<file path="src/rtl/reg_writeback.sv">
// reg_writeback: in-order write-back queue feeding a register file write port.
// Define REG_WRITEBACK_FWD_EN to add the fwdValid/fwdData forwarding outputs.
module reg_writeback #(
  parameter int W     = 8,
  parameter int D     = 3,
  parameter int DEPTH = 4
) (
  input  logic                         CLK,
  input  logic                         RST_N,
  input  logic                         in_valid,
  output logic                         in_ready,
  input  logic [D-1:0]                 in_dest,
  input  logic                         in_port,
  input  logic [W-1:0]                 in_data,
  input  logic                         stall,
  output logic [1:0]                   RegWrite,
  output logic [D-1:0]                 srcA,
  output logic [D-1:0]                 srcB,
  output logic [W-1:0]                 writeValue,
  input  logic [D-1:0]                 qAddr,
  output logic                         qHazard,
`ifdef REG_WRITEBACK_FWD_EN
  output logic                         fwdValid,
  output logic [W-1:0]                 fwdData,
`endif
  output logic [$clog2(DEPTH+1)-1:0]   count
);
  localparam int PW = $clog2(DEPTH);
  localparam int CW = $clog2(DEPTH + 1);
  logic [D-1:0]  destMem [DEPTH];
  logic          portMem [DEPTH];
  logic [W-1:0]  dataMem [DEPTH];
  logic [PW-1:0] wrPtr, rdPtr;
  logic          push, pop;
  assign in_ready = count != CW'(DEPTH);
  assign push     = in_valid && in_ready;
  assign pop      = (count != '0) && !stall;
  always_ff @(posedge CLK or negedge RST_N)
    if (!RST_N) begin
      wrPtr <= '0;
      rdPtr <= '0;
      count <= '0;
    end else begin
      if (push) wrPtr <= wrPtr + PW'(1);
      if (pop) rdPtr <= rdPtr + PW'(1);
      count <= count + CW'(push) - CW'(pop);
    end
  // Entry storage is left uncleared; validity comes only from count/rdPtr.
  always_ff @(posedge CLK)
    if (push) begin
      destMem[wrPtr] <= in_dest;
      portMem[wrPtr] <= in_port;
      dataMem[wrPtr] <= in_data;
    end
  assign RegWrite   = pop ? (portMem[rdPtr] ? 2'b10 : 2'b01) : 2'b00;
  assign srcA       = RegWrite[0] ? destMem[rdPtr] : '0;
  assign srcB       = RegWrite[1] ? destMem[rdPtr] : '0;
  assign writeValue = pop ? dataMem[rdPtr] : '0;
  always_comb begin
    qHazard = 1'b0;
    for (int i = 0; i < DEPTH; i++)
      if (CW'(i) < count && destMem[rdPtr + PW'(i)] == qAddr) qHazard = 1'b1;
  end
`ifdef REG_WRITEBACK_FWD_EN
  assign fwdValid = qHazard;
  // Scanning oldest to youngest lets the youngest match win.
  always_comb begin
    fwdData = '0;
    for (int i = 0; i < DEPTH; i++)
      if (CW'(i) < count && destMem[rdPtr + PW'(i)] == qAddr) fwdData = dataMem[rdPtr + PW'(i)];
  end
`endif
endmodule

</file>
<file path="config.mk">
export PLATFORM = ihp-sg13g2
export DESIGN_NAME = reg_writeback
export DESIGN_NICKNAME = d
export VERILOG_FILES = /design/src/rtl/reg_writeback.sv
export SDC_FILE = /design/constraint.sdc
export NUM_CORES = 1
export LEC_CHECK = 0
export BUFFER_PORTS_ARGS = -buffer_cell sg13g2_buf_2
export CORE_ASPECT_RATIO = 0.75
export CORE_MARGIN = 20
export CORE_UTILIZATION = 50
export CTS_CLUSTER_SIZE = 7
export DETAILED_ROUTE_END_ITERATION = 7
export HOLD_SLACK_MARGIN = 0.03
export PLACE_DENSITY_LB_ADDON = 0.12
export SETUP_SLACK_MARGIN = 0.4
export SLEW_MARGIN = 20
export SYNTH_ARGS = -nofsm -noshare
export SYNTH_HDL_FRONTEND = slang
export SYNTH_SLANG_ARGS = --single-unit
</file>
<file path="constraint.sdc">
create_clock -name CLK -period 1.5 [get_ports CLK]
set_input_delay 0.225 -clock CLK [delete_from_list [all_inputs] [get_ports CLK]]
set_output_delay 0.225 -clock CLK [all_outputs]
set_load 0.1 [all_outputs]
</file>
---- Word level (Yosys, flattened, before mapping) ----
Memories as Yosys holds them, arrays and structs flattened.
Cells that the tools add are included.
word-level totals
  bits in registers ....................... 7
  bits in latches ......................... 0
  bits in writable memories ............... 48
  bits in read-only memories .............. 0
  input bits .............................. 19
  output and inout bits ................... 21
  memories kept ........................... 3
memory list
  memory   depth  width  read ports  clocked after memory_dff  wr ports  line  text
  dataMem  4      8      1           0                         1         32    logic [W-1:0] dataMem [DEPTH];
  destMem  4      3      4           0                         1         30    logic [D-1:0] destMem [DEPTH];
  portMem  4      1      1           0                         1         31    logic portMem [DEPTH];
operators by class
  $add $sub $neg .......................... 6
  multipliers ............................. 0
  div/mod/pow operators ................... 0
  magnitude comparators ................... 4
  equal/unequal tests ..................... 5
  shift operators ......................... 0
  muxes and demuxes ....................... 11
  bitwise logic cells ..................... 0
  reduce and logical (&&, ||, !) cells .... 8
operator list
  cell                 count
  $eq 3x3->1           4
  $mux 8               1
  $logic_and 1x1->1    6
  $lt 1x3->1 const A   2
  $lt 2x3->1 const A   2
  $mux 1               6
  $mux 3               2
  $add 2x1->2 const B  2
  $add 2x2->2 const B  2
  $mux 2               2
  $add 3x1->3          1
  $ne 3x3->1 const B   1
  $reduce_bool 3->1    1
  $sub 3x1->3          1
  $logic_not 1->1      1

---- Logic depth before layout (Yosys ltp) ----
Gate-level depths: netlist (run 1).
An unclocked memory read counts as a cell.
  word-level depth ........................ 7
  gate-level depth with buffers ........... 6
  gate-level depth less buffers ........... 5

---- Least setup slack after synthesis (run 1) ----
No wires, ideal clock.
  path type ............................... reg2out
  start point ............................. register count[2]
  end point ............................... output port srcA[0]
  arrival ................................. 1.823 ns
  required time ........................... 1.275 ns
  slack ................................... -0.548 ns
  stages on the path, launching flop included .. 5
  path buffers ............................ 1
  cells stage by stage .................... dfrbpq_1 -> buf_4 -> nor3_1 -> nor3_2 -> and2_1
between the ends
  cells in the longest elaborated chain, start to end .. 4
RTL lines
  what                      line  text
  start: declaration        26    output logic [$clog2(DEPTH+1)-1:0] count
  start signal: assignment  46    count <= count + CW'(push) - CW'(pop);
  $reduce_bool 3->1         37    assign pop = (count != '0) && !stall;
  $logic_and 1x1->1         37
  $mux 2                    55    assign RegWrite = pop ? (portMem[rdPtr] ? 2'b10 : 2'b01) : 2'b00;
  net RegWrite[0]           16    output logic [1:0] RegWrite,
  $mux 3                    56    assign srcA = RegWrite[0] ? destMem[rdPtr] : '0;
  end: declaration          17    output logic [D-1:0] srcA,
The timed path passes the listed nets, and every way through them passes these cells.

---- Worst setup path in the final report (run 1) ----
  start point ............................. register rdPtr[1]
  end point ............................... output port qHazard
between the ends
  cells in the longest elaborated chain, start to end .. 7
RTL lines
  what                                             line  text
  start: declaration                               33    logic [PW-1:0] wrPtr, rdPtr;
  start signal: assignment                         45    if (pop) rdPtr <= rdPtr + PW'(1);
  $add 2x1->2 or $mem_v2 4x3 (tied branches)       --
  $mem_v2 4x3 (*)                                  --
  $eq 3x3->1 or $logic_and 1x1->1 (tied branches)  62    if (CW'(i) < count && destMem[rdPtr + PW'(i)] == qAddr) qHazard = 1'b1;
  $logic_and 1x1->1 or $mux 1 (tied branches)      62
  $mux 1 (2 in series)                             62
  $mux 1 (*)                                       62
  end: declaration                                 21    output logic qHazard,
Mark *: on every way between the ends. The rest lies on a longest branch, timed or not.

==> results of run 1 <==
-- critical path, stage by stage, from the launching register on --
cell and delay [ns]:
dfrbpq_2 0.22, buf_8 0.09, mux2_1 0.18, mux2_1 0.14, xor2_1 0.13, nor4_2 0.06
or4_2 0.27, buf_16 0.11
-- path summary, 6_finish.rpt --
path | from | endpoint | slack, ns | cells after the start
min in group asynchronous | RST_N | rdPtr[1] | 0.25 | 1
worst max-delay path | rdPtr[1] | qHazard | -0.15 | 7
worst min-delay path | in_data[2] | dataMem[3][2] | 0.19 | 2
worst min register to register | dataMem[0][1] | dataMem[0][1] | 0.32 | 1
max in group asynchronous | RST_N | count[2] | 1.23 | 1
worst max register to register | count[1] | dataMem[1][5] | 0.34 | 8
-- through the flow --
| stage | worst slack (ns) | instance area [um2] | total power, mW | instances | TNS [ns] |
|---|---|---|---|---|---|
| floorplan | -0.223 | 5740 | 6.49 | 261 | -0.912 |
| global placement | 0.105 | 6470 | 7.58 | 310 | 0 |
| detailed placement | 0.0791 | 6470 | 7.64 | 310 | 0 |
| CTS | -0.167 | 7270 | 8.94 | 345 | -0.342 |
| global route | -0.229 | 7530 | 9.52 | 353 | -0.770 |
| finish | -0.153 | 7530 | 9.18 | 353 | -0.205 |
-- state kept, by name (all words and copies together) (netlist names) --
signal	flops
count	3
dataMem	32
destMem	12
portMem	4
rdPtr	2
wrPtr	2
-- routing by layer --
layer / global-route usage / part of all wire / wire length (um) / vias to the layer above
Metal5: 0 / 0 / 0 / -
Metal1: - / - / - / 1044
Metal3: 0.101 / 0.44 / 4140 / 9
Metal4: 0 / 0.0045 / 43 / 0
Metal2: 0.156 / 0.56 / 5310 / 860
-- Yosys cell counts --
cell,number,share of area
a21oi_1,2,0.0034
nor2b_1,3,0.0052
or4_1,1,0.0028
buf_2,3,0.0052
mux2_2,1,0.0038
nor4_1,2,0.0041
nand2b_1,2,0.0034
nor3_2,2,0.0062
buf_16,1,0.0086
dfrbpq_1,55,0.51
inv_1,4,0.0041
nand2_1,4,0.0055
xnor2_1,7,0.019
nand2_2,1,0.0021
and4_1,1,0.0028
buf_4,5,0.014
and2_1,11,0.019
nand3_1,3,0.0052
buf_8,2,0.0089
a21oi_2,1,0.0028
xor2_1,12,0.033
mux2_1,71,0.24
tiehi,1,0.0014
nor4_2,1,0.0041
nor2_1,2,0.0028
mux4_1,9,0.065
nor3_1,1,0.0017
nor2_2,1,0.0021
or2_1,1,0.0017
o21ai_1,3,0.0052
nand3b_1,1,0.0024
-- cell type report --
| type | instances | area [um2] | area share |
|---|---|---|---|
| clock buffers | 15 | 174 | 0.0231 |
| clock inverters | 1 | 5.44 | 0.000723 |
| inverters | 4 | 29.0 | 0.00385 |
| multi-input cells | 143 | 2420 | 0.322 |
| flip-flops and latches | 55 | 2700 | 0.359 |
| tie cells | 48 | 348 | 0.0463 |
| repair buffers | 87 | 1850 | 0.245 |
-- cell families after synthesis --
group	count (synthesis)
other	1
muxes	81
and+or+nand+nor	37
AOI/OAI and AO/OA	6
DFF	55
xor gates and xnor gates	19
buffers and inverters	15
-- what timing repair did --
item | 4_1_cts | 5_1_grt
endpoints found under the hold margin | 0 | 0
resized for setup | 57 | 18
endpoints found under the setup margin | 57 | 68
setup buffers | 19 | 8
pin swaps | 11 | 7
-- power by group --
part           internal, mW  switching [mW]
clock network         0.268           0.317
registers              3.01           0.343
logic                  3.01            2.23
==> impl_results.md, run 1 <==
- Status: finished with violations
- Failing checks: negative setup slack
- Final antenna-violating net count: 0
- Post-synth cell types: 31
- P&R area growth vs syn: 42.7%
- WP data required: 1.27 ns
- Avg Cell Area, Syn: 24.7 um2
- Most frequent cells in the layout: 71 x mux2_1, 50 x dfrbpq_1, 48 x tiehi, 27 x buf_2
- Clk sinks: 55
- Core Util, Final: 0.767
- Pleak: 223 nW
- CTS Buf Count: 9
- Post-Syn Instances: 214
- Initial Utilization: 0.537
- Die width: 159 um
- N_diodes: 0
- CP Max Fanout: 8
- Maxcap violations: 0
- Slew margin rel.: 0.914
- Gr usage total: 0.0622
- RSZ-0062 raised after global routing: true
- CTS clk-pin slew, worst paths: 0.06 ns
- Max-fanout violation count: 0
- Clock Latency Late Sink: 0.24 ns
- Tcrit/Tclk final: 1.10
- Post-synthesis xor/xnor area fraction: 0.0523
- Worst Setup End Kind: output port
- First-pass GRT wire length: 14.0 mm
- Tap cells: 0
- Type of the worst setup path: flop to output port
- Layout cell share with drive strength beyond 1: 0.323
- Routed WL: 9.50 mm
- Initial antenna violation count: 0
- Die area: 20500 um2
- Register bit total from synthesis: 55
- Drt first pass iters: 4
- Largest net degree at the start of global routing: 9
- VDD IR max: 14.8 mV
- Slew Limit Fails: 0
- Number of I/O pins: 40
- WHS: 0.194 ns
- Initial DRC Count: 58
- # hold bufs at CTS: 0
- Post-DP HPWL: 6.66 mm
- H-tree depth: 3
- Hold Vio Cnt, Final: 0
- PnR worst setup slack: -0.153 ns
- Actual slew at the worst max-slew pin: 0.215 ns
- WL/cell: 26.9 um
- Vias per cell: 5.42
- CTS tree: done
- Simple-Gate Fraction of Synth Area: 0.0708
- Final setup vio count: 4
- Fin Clk Skew: 0.0101 ns
- Ys Warns: 1
- Commonest non-fill, non-tap cell in the layout: mux2_1
- FP Rows: 22
- Main combinational cell family by area after synthesis: multiplexers
- # port buffers: 39
- Min Tclk post-route: 1.65 ns
- Fmax: 0.605 GHz
- Hold WC Path Type: input port to flop
- Mux cell area share after synthesis: 0.313
- FILL cells: 388
- Startpoint type of the worst setup path: flop
- Via count: 1913
- Overflow after GRT: 0
- Compound-Gate Fraction of Synth Area: 0.0113
- Seq/Total Area, Yosys: 0.511
- DRC Markers: 0
- Crit path arrival time: 1.43 ns
- Die height: 129 um
- Clock buffer depth: 2
- Core Region: 9820 um2
- GPL Wtd Cong: 0.491
- Synth Cell Area: 5280 um2
- Number of global-route vias before repair: 2098
- Power density cells: 1220 nW/um2
- Clk root buf: buf_4
- Final net count: 367
No activity file was read; power rests on OpenSTA's default activity.
==> run 2: changes to the inputs <==
Settings changed: BUFFER_PORTS_ARGS -buffer_cell sg13g2_buf_2 to -buffer_cell sg13g2_buf_1.
Clock period 1.5 ns to 2 ns, I/O delays scaled along.
==> impl_results.md, run 2 (same netlist as run 1, synthesis figures left out) <==
- Commonest non-fill, non-tap cell in the layout: mux2_1 (unchanged)
- Overflow after GRT: 0 (unchanged)
- Max-fanout violation count: 0 (unchanged)
- CP Max Fanout: 6 (was 8)
- Fmax: 0.591 GHz
- Clock buffer depth: 2 (unchanged)
- CTS Buf Count: 9 (unchanged)
- Worst Setup End Kind: output port (unchanged)
- VDD IR max: 13.2 mV (was 14.8 mV)
- Number of global-route vias before repair: 2022 (was 2098)
- Routed WL: 8.55 mm (was 9.50 mm)
- Critical Path, Cell by Cell: buf_8 > mux2_1 > mux2_1 > xnor2_1 > and4_1 > or4_1 > buf_8 (was buf_8 > mux2_1 > mux2_1 > xor2_1 > nor4_2 > or4_2 > buf_16)
- Flop2flop setup slack: 0.51 ns (was 0.34 ns)
- Combinational power share: 0.496 (was 0.571)
- Die area: 20500 um2 (unchanged)
- Vias per cell: 5.50 (was 5.42)
- Tcrit/Tclk final: 0.846
- R2R Path End: destMem[1][0] (was dataMem[1][5])
- Hold Vio Cnt, Final: 0 (unchanged)
- Fin Clk Skew: 0.00580 ns (was 0.0101 ns)
- Clk sinks: 55 (unchanged)
- Via count: 1816 (was 1913)
- Initial DRC Count: 69 (was 58)
- RSZ-0062 raised after global routing: true (unchanged)
- Final antenna-violating net count: 0 (unchanged)
- WHS Endpoint: dataMem[3][2] (unchanged)
- Startpoint type of the worst setup path: flop (unchanged)
- Clk root buf: buf_4 (unchanged)
- Sequential power share: 0.429 (was 0.365)
- Gr usage total: 0.0592 (was 0.0622)
- Die width: 159 um (unchanged)
- Min Tclk post-route: 1.69 ns
- Final net count: 344 (was 367)
- P&R area growth vs syn: 19.7% (was 42.7%)
- Tap cells: 0 (unchanged)
- Most frequent cells in the layout: 71 x mux2_1, 50 x dfrbpq_1, 48 x tiehi, 44 x buf_1, 17 x buf_4 (was 71 x mux2_1, 50 x dfrbpq_1, 48 x tiehi, 27 x buf_2)
- Final setup vio count: 0 (was 4)
- GPL Wtd Cong: 0.481 (was 0.491)
- Slew margin rel.: 0.833 (was 0.914)
- Crit path arrival time: 1.39 ns (was 1.43 ns)
- Worst Min Path Start: in_data[2] (unchanged)
- R2R Path Start: count[0] (was count[1])
- Hold Path Depth: 2 (unchanged)
- Layout cell share with drive strength beyond 1: 0.170 (was 0.323)
- CTS clk-pin slew, worst paths: 0.05 ns (was 0.06 ns)
- FP Rows: 22 (unchanged)
- Max reg flops: 32 (unchanged)
- Actual slew at the worst max-slew pin: 0.418 ns (was 0.215 ns)
- Number of I/O pins: 40 (unchanged)
- First-pass GRT wire length: 13.3 mm (was 14.0 mm)
- Part of the power in the clock network: 0.075 (was 0.064)
- Drt first pass iters: 3 (was 4)
- Sum of negative setup slack: 0 ns (was -0.205 ns)
- Die height: 129 um (unchanged)
- Cell-internal power: 3.86 mW (was 6.29 mW)
- Slew Limit Fails: 0 (unchanged)
- Core Util, Final: 0.643 (was 0.767)
- Core Region: 9820 um2 (unchanged)
- Post-DP HPWL: 6.34 mm (was 6.66 mm)
- # port buffers: 39 (unchanged)
- Clock Latency Late Sink: 0.24 ns (about the same)
- Type of the worst setup path: flop to output port (unchanged)
- DRC Markers: 0 (unchanged)
- WL/cell: 25.9 um (was 26.9 um)
- Largest regs: dataMem: 32 flops, destMem: 12 flops, portMem: 4 flops (unchanged)
- Biggest register: dataMem (unchanged)
- Slowest CP cell: dfrbpq_2 (was or4_2)
- Pleak: 262 nW (was 223 nW)
- Maxcap violations: 0 (unchanged)
- Sw Ratio: 0.337 (was 0.315)
- Net Sw Power: 1.96 mW (was 2.89 mW)
- H-tree depth: 3 (unchanged)
- Register-to-Register Path Depth: 7 (was 8)
- CP peak stage delay: 0.22 ns (was 0.27 ns)
- Initial Utilization: 0.537 (unchanged)
- Hold WC Path Type: input port to flop (unchanged)
- WP data required: 1.70 ns (was 1.27 ns)
- Initial antenna violation count: 0 (unchanged)
- Power density cells: 922 nW/um2 (was 1220 nW/um2)
- N_diodes: 0 (unchanged)
- Largest net degree at the start of global routing: 9 (unchanged)
- CTS tree: done (unchanged)
- Status: completed (was finished with violations)
-- run 2: cell types whose count changed in the layout (fill, tap and decap cells not counted), sizes merged --
cell / delta
buf: -23
-- run 2: final cells by class --
type / instances / area (um2)
fillers: 462 / 3500
flip-flops and latches: 55 / 2700
multi-input cells: 143 / 2390
repair buffers: 64 / 671
tie cells: 48 / 348
clock buffers: 15 / 174
inverters: 4 / 21.8
clock inverters: 1 / 5.44
-- run 2: metrics by stage --
stage	cells	power [mW]	instance area, um2	hold slack (ns)	worst slack, ns
3_5_place_dp	305	5.21	5930	0.310	0.331
6_report	330	5.82	6320	0.285	0.307
4_1_cts	326	5.77	6220	0.276	0.299
5_1_grt	330	6.08	6320	0.269	0.213
2_1_floorplan	261	4.83	5710	0.299	0.202
3_3_place_gp	305	5.19	5930	0.310	0.394
-- run 2: routing by layer --
layer,track usage,wire length (um)
Metal2,0.146,4740
Metal3,0.0979,3800
Metal4,0,8
Metal5,0,0
-- run 2: power groups by stage --
stage / Combinational (mW) / Sequential (mW) / Clock (mW)
floorplan: 2.28 / 2.55 / 0
global placement: 2.68 / 2.51 / 0
detailed placement: 2.70 / 2.52 / 0
CTS: 2.83 / 2.50 / 0.441
global route: 3.05 / 2.55 / 0.480
finish: 2.89 / 2.50 / 0.437
-- run 2: worst max-delay path by stage --
stage | from | endpoint | slack, ns | cells past startpoint
after floorplan | rdPtr[0] | srcA[0] | 0.20 | 5
after global placement | stall | writeValue[1] | 0.39 | 5
after detailed placement | stall | writeValue[1] | 0.33 | 5
after CTS | rdPtr[1] | qHazard | 0.30 | 7
after global routing | rdPtr[1] | qHazard | 0.21 | 7
final | rdPtr[1] | qHazard | 0.31 | 7
-- run 2: timing repair --
action                     CTS  global route
cloned                       0             0
resized for setup           19            13
hold buffers                 0             0
setup endpoints to repair   17            17
setup buffers                5             4
pin swaps                    3             5
-- run 2: critical path: cells and delay by family, from the launching register on --
kind / cells / cell delay, ns
simple gates: 2 / 0.32
mux: 2 / 0.30
flops: 1 / 0.22
buf+inv: 2 / 0.21
xor+xnor: 1 / 0.10
